File: src/rtl/update_sequencer_if.sv
// Host register bus for the update sequencer: one-cycle write/read strobes, 2-bit register select,
// registered read data returned the cycle after the read strobe; no backpressure on this bus.
interface update_sequencer_if;
    logic        write;
    logic        read;
    logic [1:0]  address;
    logic [31:0] writedata;
    logic [31:0] readdata;

    modport master (output write, read, address, writedata, input readdata);
    modport slave  (input write, read, address, writedata, output readdata);
endinterface

File: src/rtl/update_sequencer.sv
// Queues host edge-weight updates and runs the container once per update; commit-to-start is 3 cycles.
// A commit into a full queue is dropped and flagged by sticky overflow; the host bus is never stalled.
module update_sequencer #(
    parameter int PRED_W   = 6,
    parameter int WEIGHT_W = 32,
    parameter int DEPTH    = 8
) (
    input  logic                clk,
    input  logic                reset_n,
    update_sequencer_if.slave   host,
    output logic                container_reset,
    input  logic                container_done,
    output logic [PRED_W-1:0]   src,
    output logic [PRED_W-1:0]   u_src,
    output logic [PRED_W-1:0]   u_dst,
    output logic [WEIGHT_W-1:0] u_e,
    output logic                busy
);
    localparam int AW = $clog2(DEPTH);
    localparam int CW = AW + 1;
    localparam int EW = 2 * PRED_W + WEIGHT_W;

    typedef enum logic [2:0] {S_IDLE, S_LOAD, S_START, S_ARM, S_WAIT} state_t;

    state_t                state_q, state_d;
    logic [EW-1:0]         mem_q [DEPTH];
    logic [AW-1:0]         wr_ptr_q, rd_ptr_q;
    logic [CW-1:0]         count_q, count_d;
    logic [PRED_W-1:0]     stg_src_q, stg_dst_q, src_q;
    logic [PRED_W-1:0]     u_src_q, u_dst_q;
    logic [WEIGHT_W-1:0]   u_e_q;
    logic [31:0]           run_count_q, readdata_q, rd_mux;
    logic                  overflow_q, busy_q, creset_q;
    logic                  push_req, full, push, pop, run_done;
    logic [EW-1:0]         entry, head;

    assign push_req = host.write && (host.address == 2'd1);
    // Full is judged on the count before this cycle's pop.
    assign full     = (count_q == CW'(DEPTH));
    assign push     = push_req && !full;
    assign pop      = (state_q == S_LOAD);
    assign run_done = (state_q == S_WAIT) && container_done;
    assign entry    = {stg_src_q, stg_dst_q, host.writedata[WEIGHT_W-1:0]};
    assign head     = mem_q[rd_ptr_q];

    always_comb begin
        count_d = count_q;
        if (push && !pop) begin
            count_d = count_q + 1'b1;
        end else if (!push && pop) begin
            count_d = count_q - 1'b1;
        end
    end

    always_comb begin
        state_d = state_q;
        case (state_q)
            S_IDLE:  if (count_q != '0) state_d = S_LOAD;
            S_LOAD:  state_d = S_START;
            S_START: state_d = S_ARM;
            // Container is still clearing done from its previous run here.
            S_ARM:   state_d = S_WAIT;
            S_WAIT:  if (container_done) state_d = S_IDLE;
            default: state_d = S_IDLE;
        endcase
    end

    always_comb begin
        rd_mux = '0;
        case (host.address)
            2'd0: rd_mux = {run_count_q[15:0], 8'(count_q), 6'b0, overflow_q, busy_q};
            2'd1: rd_mux = run_count_q;
            2'd2: rd_mux = 32'(src_q);
            default: rd_mux = '0;
        endcase
    end

    always_ff @(posedge clk) begin
        if (push) begin
            mem_q[wr_ptr_q] <= entry;
        end
    end

    always_ff @(posedge clk or negedge reset_n) begin
        if (!reset_n) begin
            state_q     <= S_IDLE;
            wr_ptr_q    <= '0;
            rd_ptr_q    <= '0;
            count_q     <= '0;
            stg_src_q   <= '0;
            stg_dst_q   <= '0;
            src_q       <= '0;
            u_src_q     <= '0;
            u_dst_q     <= '0;
            u_e_q       <= '0;
            run_count_q <= '0;
            readdata_q  <= '0;
            overflow_q  <= 1'b0;
            busy_q      <= 1'b0;
            creset_q    <= 1'b0;
        end else begin
            state_q  <= state_d;
            count_q  <= count_d;
            busy_q   <= (state_d != S_IDLE);
            creset_q <= (state_d == S_START);
            if (push) begin
                wr_ptr_q <= wr_ptr_q + 1'b1;
            end
            if (pop) begin
                rd_ptr_q                   <= rd_ptr_q + 1'b1;
                {u_src_q, u_dst_q, u_e_q}  <= head;
            end
            if (host.write) begin
                case (host.address)
                    2'd0: begin
                        stg_src_q <= host.writedata[PRED_W-1:0];
                        stg_dst_q <= host.writedata[16+PRED_W-1:16];
                    end
                    2'd1: if (full) overflow_q <= 1'b1;
                    2'd2: src_q <= host.writedata[PRED_W-1:0];
                    default: overflow_q <= 1'b0;
                endcase
            end
            if (run_done) begin
                run_count_q <= run_count_q + 32'd1;
            end
            if (host.read) begin
                readdata_q <= rd_mux;
            end
        end
    end

    assign host.readdata   = readdata_q;
    assign container_reset = creset_q;
    assign busy            = busy_q;
    assign src             = src_q;
    assign u_src           = u_src_q;
    assign u_dst           = u_dst_q;
    assign u_e             = u_e_q;
endmodule

File: src/flat_wrapper.sv
// flat-port wrapper written by rule: the top's interface ports become plain ports
module update_sequencer_flat 
#(
    parameter int PRED_W   = 6,
    parameter int WEIGHT_W = 32,
    parameter int DEPTH    = 8
)
  (clk, reset_n, container_reset, container_done, src, u_src, u_dst, u_e, busy, host_write, host_read, host_address, host_writedata, host_readdata);
  update_sequencer_if host_i ();
  input  logic clk;
  input  logic reset_n;
  output logic container_reset;
  input  logic container_done;
  output logic [PRED_W-1:0] src;
  output logic [PRED_W-1:0] u_src;
  output logic [PRED_W-1:0] u_dst;
  output logic [WEIGHT_W-1:0] u_e;
  output logic busy;
  input wire logic [$bits(host_i.write)-1:0] host_write;
  input wire logic [$bits(host_i.read)-1:0] host_read;
  input wire logic [$bits(host_i.address)-1:0] host_address;
  input wire logic [$bits(host_i.writedata)-1:0] host_writedata;
  output wire logic [$bits(host_i.readdata)-1:0] host_readdata;
  assign host_i.write = host_write;
  assign host_i.read = host_read;
  assign host_i.address = host_address;
  assign host_i.writedata = host_writedata;
  assign host_readdata = host_i.readdata;
  update_sequencer #(.PRED_W(PRED_W), .WEIGHT_W(WEIGHT_W), .DEPTH(DEPTH)) u_core (.clk(clk), .reset_n(reset_n), .host(host_i), .container_reset(container_reset), .container_done(container_done), .src(src), .u_src(u_src), .u_dst(u_dst), .u_e(u_e), .busy(busy));
endmodule
File: config.mk
export PLATFORM = asap7
export DESIGN_NAME = update_sequencer_flat
export DESIGN_NICKNAME = d
export VERILOG_FILES = /design/src/rtl/update_sequencer_if.sv /design/src/rtl/update_sequencer.sv /design/src/flat_wrapper.sv
export SDC_FILE = /design/constraint.sdc
export NUM_CORES = 1
export LEC_CHECK = 0
export ABC_AREA = 1
export BUFFER_PORTS_ARGS = -buffer_cell BUFx3_ASAP7_75t_R
export CELL_PAD_IN_SITES_DETAIL_PLACEMENT = 1
export CELL_PAD_IN_SITES_GLOBAL_PLACEMENT = 1
export CORE_ASPECT_RATIO = 0.8
export CORE_MARGIN = 1
export CORE_UTILIZATION = 45
export CORNER = WC
export DETAILED_ROUTE_END_ITERATION = 12
export PLACE_DENSITY_LB_ADDON = 0.1
export SLEW_MARGIN = 40
export SYNTH_ARGS = -nofsm -noshare
export SYNTH_HDL_FRONTEND = slang
export SYNTH_SLANG_ARGS = --single-unit
export TNS_END_PERCENT = 100
File: constraint.sdc
# times in ps, capacitances in fF
create_clock -name clk -period 430 [get_ports clk]
set_input_delay 64.5 -clock clk [delete_from_list [all_inputs] [get_ports clk]]
set_output_delay 64.5 -clock clk [all_outputs]
set_load 2 [all_outputs]
# After elaboration in Yosys (flattened, before gate mapping)
# Memories as Yosys holds them, arrays and structs flattened. A register that Yosys moved wholly into a read port is not among the register bits.
# Index checks and enable logic that the tools add are counted.
[op_classes] n_addsub=5 eq_ne=9 mux=10 bitwise_logic=1 n_reduce_logical=18
[ops] operator="$pmux W32 S3" count=1
[ops] operator="$add A32 B1 Y32 const B" count=1
[ops] operator="$pmux W3 S5" count=1
[ops] operator="$eq A3 B2 Y1 const B" count=3
[ops] operator="$mux W4" count=2
[ops] operator="$add A3 B1 Y3 const B" count=2
[ops] operator="$mux W3" count=2
[ops] operator="$logic_and A1 B1 Y1" count=5
[ops] operator="$add A4 B1 Y4 const B" count=1
[ops] operator="$eq A4 B4 Y1 const B" count=1
[ops] operator="$logic_not A1 Y1" count=4
[ops] operator="$reduce_and A2 Y1" count=2
[ops] operator="$reduce_bool A4 Y1" count=1
[ops] operator="$sub A4 B1 Y4 const B" count=1
[ops] operator="$eq A3 B1 Y1 const B" count=1
[ops] operator="$eq A3 B3 Y1 const B" count=1
[ops] operator="$logic_not A3 Y1" count=1
[ops] operator="$mux W1" count=3
[ops] operator="$reduce_and A3 Y1" count=1
[ops] operator="$reduce_bool A3 Y1" count=1
[ops] operator="$eq A2 B1 Y1 const B" count=1
[ops] operator="$eq A2 B2 Y1 const B" count=1
[ops] operator="$logic_not A2 Y1" count=1
[ops] operator="$ne A2 B1 Y1 const B" count=1
[ops] operator="4 further kinds" count=4
[totals] ff_bits=98 ram_bits=352 input_bits=39 output_inout_bits=84 word_cells=56 mem_count=1
[memory_table] name="u_core.mem_q" depth=8 word_bits=44 read_ports=1 rd_ports_with_merged_regs=1 write_ports=1 line_no="update_sequencer.sv:26" text="logic [EW-1:0] mem_q [DEPTH];"

# Depth between registers and ports, before layout
# Gate-level depths: netlist of run 1.
[depth] ltp_word=7 depth_mapped=9 mapped_depth_nobuf=9

# Worst setup path before layout of run 1
# No wires, ideal clock.
[synth_path] path_kind="register to register" start="reg u_core.count_q[3]" end="reg u_core.count_q[2]" setup_time_ps=34.3 arrival_ps=424.6 required_ps=395.7 setup_slack_ps=-28.9 stages_incl_launch_ff=10 n_path_buf=0 period_less_slack_ps=458.9 path_cell_list="DFFASRHQNx1 > INVx1 > AND4x2 > NOR2x2 > AND2x2 > INVx1 > FAx1 > AO21x1 > OA21x2 > XOR2x2"
[synth_between] elab_chain_len=6 word_cells_on_any_way=8 cone_classes="eq/ne (1); mux (1); reduce/logical (6)"
[synth_lines] element="from (decl)" line_no="update_sequencer.sv:28" text="logic [CW-1:0] count_q, count_d;"
[synth_lines] element="from (signal assigned)" line_no="update_sequencer.sv:103" text="count_q <= count_d;"
[synth_lines] element="$eq A4 B4 Y1 *" line_no="update_sequencer.sv:39" text="assign full = (count_q == CW'(DEPTH));"
[synth_lines] element="$logic_not A1 Y1 *" line_no="update_sequencer.sv:40" text="assign push = push_req && !full;"
[synth_lines] element="$logic_and A1 B1 Y1 *" line_no="update_sequencer.sv:40"
[synth_lines] element="$logic_not A1 Y1" line_no="update_sequencer.sv:50" text="end else if (!push && pop) begin"
[synth_lines] element="$logic_and A1 B1 Y1" line_no="update_sequencer.sv:50"
[synth_lines] element="$reduce_bool A2 Y1 (no source line)"
# Every way passes the cells marked *; elsewhere a longest branch is shown, timed or not.
# A chain may end at the register's enable or synchronous reset.

# Final worst setup path of run 1
[layout_path] start="reg u_core.count_q[3]" end="mem u_core.mem_q[5][1] in the netlist's numbering"
[layout_between] elab_chain_len=5
[layout_lines] element="$eq A4 B4 Y1" line_no="update_sequencer.sv:39"
[layout_lines] element="$logic_not A1 Y1" line_no="update_sequencer.sv:40"
[layout_lines] element="$logic_and A1 B1 Y1" line_no="update_sequencer.sv:40"
[layout_lines] element="$mux W1" line_no="update_sequencer.sv:79" text="if (push) begin"
[layout_lines] element="$mux W1 (implied by the code)" line_no="update_sequencer.sv:80" text="mem_q[wr_ptr_q] <= entry;"
[layout_lines] element="to (decl)" line_no="update_sequencer.sv:26"
# No other way between the ends.

==> results by group, run 1 <==
Worst setup path
  – Most common cell on crit path: BUFx12f
  – Worst Path Max Fanout: 8
  – Crit start category: flip-flop
  – Flop2flop setup slack: -18 ps
  – Crit end category: flip-flop
  – Setup Crit Path Kind: flip-flop to flip-flop
  – CP required: 555 ps
  – Worst path cell trace: INVx1 -> AND4x2 -> NOR2x2 -> INVx4 -> OR3x2 -> BUFx6f -> BUFx12f -> BUFx12f -> NAND2x2 -> OA21x2
  – Critical Path Max Stage Delay: a little over 90 ps
  – Arrival @ worst endpoint: roughly 570 ps
  – Crit-path slowest cell: DFFASRHQNx1

Detailed routing
  – DRT iter0 DRCs: 460
  – Antenna-violating nets left: 0
  – M2 WL: 3600 um
  – WL per Instance: approximately 2.8 um
  – M4 wire length: 714 um
  – DR WL M3: 3935 um
  – Vias: 23300
  – Drt first pass iters: 4
  – DRC: 0
  – Vias per cell: 7.742
  – Drt total wl: 8380 um

Clock network
  – Clk buf depth: 3
  – CTS H-Tree Depth: 1
  – Clk root buf: BUFx8
  – Clock tree from TritonCTS: done
  – Clock-pin slew on the worst setup and hold paths: 25 ps
  – Clock Sinks: approximately 490
  – Num CTS Buffers: 28
  – Clk Latency, worst-skew pair: 148 ps

Timing
  – PnR worst setup slack: -17.57 ps
  – Final setup viols: 243
  – Final Hold Fails: 0
  – Slew @ Worst Pin: around 190 ps
  – FMAX: 2234 MHz
  – Worst hold slack: 11.10 ps
  – Clock skew: 19.66 ps
  – Slew margin rel.: 0.4204
  – RSZ-0062 raised after global routing: yes
  – Min Tclk post-route: 447.6 ps
  – Max-slew violations: 0
  – Setup TNS: -1742 ps
  – Tcrit/Tclk final: 1.041

Flow run
  – Max-cap violations: 0

Synth
  – Synth Register Bits: 494
  – Syn_area_per_cell: 0.1388 sq um
  – Cells after Synth: between 2000 and 2500
  – Register area share after synthesis: 0.4725
  – Yosys warnings: 1
  – Netlist cell types: 37
  – Area of the mapped netlist: 331.1 sq um

Floorplanning
  – Core area: about 730 sq um
  – Die width: 32.33 um
  – Rows: between 80 and 90
  – IO Pins: between 100 and 150
  – Die Area: 849.0 sq um
  – Chip height: 26.26 um
  – Starting Density: 0.4549

Placed design
  – PortBufs: around 120
  – GP Congestion: about 0.56
  – Post-DP HPWL: 5002 um

Power and ir drop
  – Max VDD drop: 5.947 mV
  – Total power: 5.318 mW
  – Pleak: 4495 nW
  – Pwr Density: 13900 nW/um^2

Cells and area
  – Most frequent cells in the layout: AO21x1, DFFHQNx1, OA21x2
  – Multi-input logic area: 150.0 sq um
  – Layout Nets: around 2800
  – P&R area growth vs syn: 15.50%
  – # diodes: 0
  – Share of layout cells above drive strength 1: 0.3154
  – Fillers: 4660
  – Sequential cell area: 156.5 sq um
  – Commonest non-fill, non-tap cell in the layout: AO21x1

Global route
  – First-pass GRT wire length: 12140 um
  – Gr ovfl total: 0
  – Pin count of the biggest net entering global routing: 44
  – Vias in the first global route: 21600
  – Tot GR Track Use: 0.1109

Outcome
  – Failing checks: setup timing
  – Status: finished, violations left

Worst hold path
  – Hold WC Path Type: primary input to flip-flop
path summary, 6_finish.rpt:
kind                                         from                        to  depth (start not counted)
worst max register to register  u_core.count_q[3]        u_core.mem_q[5][1]                         10
min in group asynchronous                 reset_n  u_core.host.readdata[16]                          5
worst min-delay path              host_address[0]         u_core.overflow_q                          5
worst min register to register     u_core.u_e[31]            u_core.u_e[31]                          1
worst max-delay path            u_core.count_q[3]        u_core.mem_q[5][1]                         10
max in group asynchronous                 reset_n        u_core.rd_ptr_q[1]                          5
synth_stat cells, drive strengths merged:
| cell | number | area share |
|---|---|---|
| AO21 | 514 | 0.14 |
| DFFHQN | 352 | 0.31 |
| NAND2 | 295 | 0.078 |
| OA21 | 270 | 0.083 |
| BUF | 194 | 0.062 |
| INV | 157 | 0.021 |
| NOR2 | 156 | 0.041 |
| DFFASRHQN | 142 | 0.16 |
| AND3 | 93 | 0.025 |
| AND2 | 58 | 0.015 |
| OAI22 | 44 | 0.019 |
| XOR2 | 28 | 0.014 |
| AO221 | 24 | 0.011 |
| NAND3 | 9 | 0.0044 |
| OR3 | 9 | 0.0024 |
| AND4 | 7 | 0.0022 |
| AO32 | 6 | 0.0021 |
| OAI21 | 6 | 0.0021 |
| NOR3 | 5 | 0.0024 |
| OR4 | 5 | 0.0015 |
| AOI21 | 3 | 0.0011 |
| AO22 | 2 | 0.00079 |
| AOI22 | 2 | 0.00088 |
| OA22 | 2 | 0.00088 |
| FA | 1 | 0.00062 |
| TIEHI | 1 | 0.00013 |
| XNOR2 | 1 | 0.00048 |
kinds of logic after synthesis:
family,Yosys count,synth area share
compound gates,873,0.2568
simple gates,637,0.1725
flops,494,0.4725
buf+inv,351,0.08340
xor+xnor,29,0.01405
fa+ha+maj,1,0.0006164
other cells,1,0.0001321
where the power goes:
part | switching, mW | leakage, nW | internal (mW)
Combinational | 0.993 | 2740 | 1.30
Clock | 0.379 | 274 | 0.481
Sequential | 0.326 | 1480 | 1.83
Total | 1.70 | 4500 | 3.61
flip-flops by register name (all words and copies together), names as in the netlist, 6 cells and up:
register,cells
u_core.host.readdata,32
u_core.mem_q,352
u_core.run_count_q,32
u_core.src,6
u_core.stg_dst_q,6
u_core.stg_src_q,6
u_core.u_dst,6
u_core.u_e,32
u_core.u_src,6
per-layer routing:
metal | vias to the layer above | track usage | share of wire
M5 | 0 | 0.01211 | 0.015
M4 | 117 | 0.01633 | 0.085
M7 | - | 0 | 0
M3 | 1138 | 0.2185 | 0.47
M6 | 0 | 0 | 0
M1 | 8565 | - | -
M2 | 13480 | 0.2937 | 0.43
per-stage QoR:
stage | setup slack, ps | util | area, sq um | instances
after floorplan | -16.98 | - | 337.4 | 2527
after global placement | -11.08 | 0.4794 | 349.0 | 2822
after detailed placement | -16.60 | 0.4800 | 349.4 | 2825
after CTS | -13.52 | 0.5113 | 372.2 | 2973
after global routing | -36.14 | 0.5254 | 382.5 | 3010
final | -17.57 | 0.5254 | 382.5 | 3010
critical path, delay by kind of cell (launching register included):
family	cells	cell delay [ps]
AO/OA/AOI/OAI	1	33
AND/OR/NAND/NOR	4	144
flip-flops	1	91
buffers and inverters	5	144
repair_timing:
action / 4_1_cts / 5_1_grt
setup buffers: 3 / 24
hold buffers: 90 / 0
cloned: 5 / 17
setup endpoints to repair: 290 / 385
pin swaps: 2 / 2
hold endpoints to repair: 325 / 0
area by class of cell:
cell class              count  area share
flip-flops and latches    494      0.4091
multi-input cells        1540      0.3922
repair buffers            404      0.1129
clock buffers              44     0.03195
inverters                 157     0.01853
well taps                 223     0.01700
tie cells                 142     0.01624
clock inverters             6    0.002059
(Power assumes the default switching activity.)
==> inputs of run 2 (changes only) <==
Settings changed: SETUP_SLACK_MARGIN from default to 15.0.
==> results by group, run 2 (same netlist as run 1, synthesis figures left out) <==
Timing
  – Max-slew violations: 0
  – RSZ-0062 raised after global routing: yes
  – FMAX: 2210 MHz
  – Final setup viols: 270
  – Slew @ Worst Pin: 194.0 ps
  – Clock skew: 17.31 ps
  – PnR worst setup slack: -22.54 ps
  – Slew margin rel.: 0.3938
  – Worst hold slack: -1.092 ps
  – Min Tclk post-route: around 450 ps
  – Tcrit/Tclk final: 1.052
  – Final Hold Fails: 1

Detailed routing
  – DR WL M3: 4502 um
  – DRC: 0
  – Drt total wl: 9324 um
  – M4 wire length: 884 um
  – M2 WL: roughly 3800 um
  – Vias: 24390
  – DRT iter0 DRCs: 619
  – Antenna-violating nets left: 0
  – WL per Instance: 3.016 um
  – Vias per cell: approximately 8
  – Top Metal Used: M5
  – Drt first pass iters: 4

Global route
  – First-pass GRT wire length: about 13000 um
  – Gr ovfl total: 0
  – Tot GR Track Use: 0.1181
  – Pin count of the biggest net entering global routing: 45
  – Vias in the first global route: 21940

Cells and area
  – Layout Nets: 2887
  – Most frequent cells in the layout: AO21x1, DFFHQNx1, OA21x2
  – Fillers: roughly 4700
  – Max reg flops: 352
  – Commonest non-fill, non-tap cell in the layout: AO21x1
  – Share of layout cells above drive strength 1: 0.3942
  – Final std cells w/o fill: 3092
  – Largest reg by FF count: u_core.mem_q
  – P&R area growth vs syn: 23.54%
  – # diodes: 0

Power and ir drop
  – Pleak: 5175 nW
  – Pwr Density: 13720 nW/um^2
  – Max VDD drop: 5.493 mV

Clock network
  – Clock tree from TritonCTS: done
  – Clock Sinks: 494
  – Clk Latency, worst-skew pair: ~150 ps
  – Clock-pin slew on the worst setup and hold paths: 26 ps
  – Num CTS Buffers: 28
  – CTS H-Tree Depth: 1
  – Clk root buf: BUFx8
  – Clk buf depth: 3

Worst setup path
  – Critical Path Max Stage Delay: 102 ps
  – Worst Path Max Fanout: 22
  – Crit-path slowest cell: DFFASRHQNx1
  – Crit end category: flip-flop
  – CP required: between 500 and 600 ps
  – Buf+Inv Stages, Crit Path: 3
  – Worst path cell trace: AND4x2 -> NOR2x2 -> INVx4 -> OR3x2 -> BUFx3 -> BUFx12f -> NAND2x1 -> OA21x2
  – Arrival @ worst endpoint: ~580 ps
  – Setup Crit Path Kind: flip-flop to flip-flop
  – Crit start category: flip-flop
  – Cell family with most CP delay: simple AND/OR/NAND/NOR gates

Floorplanning
  – Die width: 32.33 um
  – Starting Density: 0.4549
  – Rows: 89
  – Core area: 728.0 sq um
  – Chip height: 26.26 um
  – Die Area: 849.0 sq um
  – IO Pins: ~120

Outcome
  – Failing checks: hold timing, setup timing
  – Status: finished, violations left

Placed design
  – Dpl cells: 2834
  – Post-DP HPWL: between 4000 and 5000 um
  – GP Congestion: 0.5567
  – PortBufs: 122

Worst hold path
  – Hold WC Path Type: primary input to async pin

Flow run
  – Max-cap violations: 0
[run 2: changes by cell type in the layout (fill, tap and decap cells not counted), sizes merged]
cell,change
INV,+3
BUF,+79
[run 2: metrics by stage]
stage / power, mW / TNS (ps) / utilization / instance area, sq um / setup slack (ps)
2_1_floorplan: 3.988 / -16.98 / - / 337.4 / -16.98
3_3_place_gp: 4.368 / 0 / 0.4815 / 350.5 / 0.7732
3_5_place_dp: 4.395 / -54.66 / 0.4815 / 350.5 / -6.170
4_1_cts: 5.357 / -26.27 / 0.5338 / 388.6 / -6.519
5_1_grt: 5.779 / -4908 / 0.5619 / 409.1 / -29.14
6_report: 5.614 / -2117 / 0.5619 / 409.1 / -22.54
[run 2: report_power, final]
group	internal (mW)	total (mW)	switching, mW
logic	1.50	2.59	1.08
clock network	0.425	0.806	0.381
registers	1.83	2.22	0.386
total	3.76	5.61	1.85
[run 2: tightest hold or removal path: cells and delay by family]
family                 cells  cell delay, ps
buffers and inverters      4             123
[run 2: what timing repair did]
item / CTS / global route
hold buffers: 84 / 0
setup endpoints to repair: 399 / 407
setup buffers: 19 / 38
gates cloned: 29 / 39
gates resized for setup: 290 / 245
hold endpoints to repair: 327 / 0
pin swaps: 24 / 28
[run 2: layer usage]
layer / vias up / global-route usage
M1: 8728 / -
M2: 14100 / 0.3049
M3: 1437 / 0.2401
M4: 125 / 0.01665
M5: 0 / 0.01230
M6: 0 / 0
M7: - / 0
[run 2: path summary, 6_finish.rpt]
| path | startpoint | to | slack, ps | cells past startpoint |
|---|---|---|---|---|
| setup / recovery | u_core.count_q[2] | u_core.mem_q[0][9] | -23 | 8 |
| hold / removal | reset_n | u_core.u_dst[4] | -1 | 4 |
| setup reg to reg | u_core.count_q[2] | u_core.mem_q[0][9] | -23 | 8 |
| hold reg to reg | u_core.u_e[31] | u_core.u_e[31] | 83 | 1 |
| max in group asynchronous | reset_n | u_core.run_count_q[11] | 352 | 4 |
| min in group clk | container_done | u_core.state_q[2] | 10 | 5 |
[run 2: layout make-up]
| cell class | instances | area [sq um] | share of cell area |
|---|---|---|---|
| Multi-Input combinational cell | 1540 | 160.0 | 0.3911 |
| Sequential cell | 494 | 156.5 | 0.3825 |
| Timing Repair Buffer | 483 | 60.74 | 0.1485 |
| Clock buffer | 44 | 11.02 | 0.02695 |
| Inverter | 157 | 7.159 | 0.01750 |
| Tap cell | 223 | 6.503 | 0.01590 |
| Tie cell | 142 | 6.211 | 0.01518 |
| Clock inverter | 8 | 0.8748 | 0.002139 |
| Timing Repair inverter | 1 | 0.08748 | 0.0002139 |
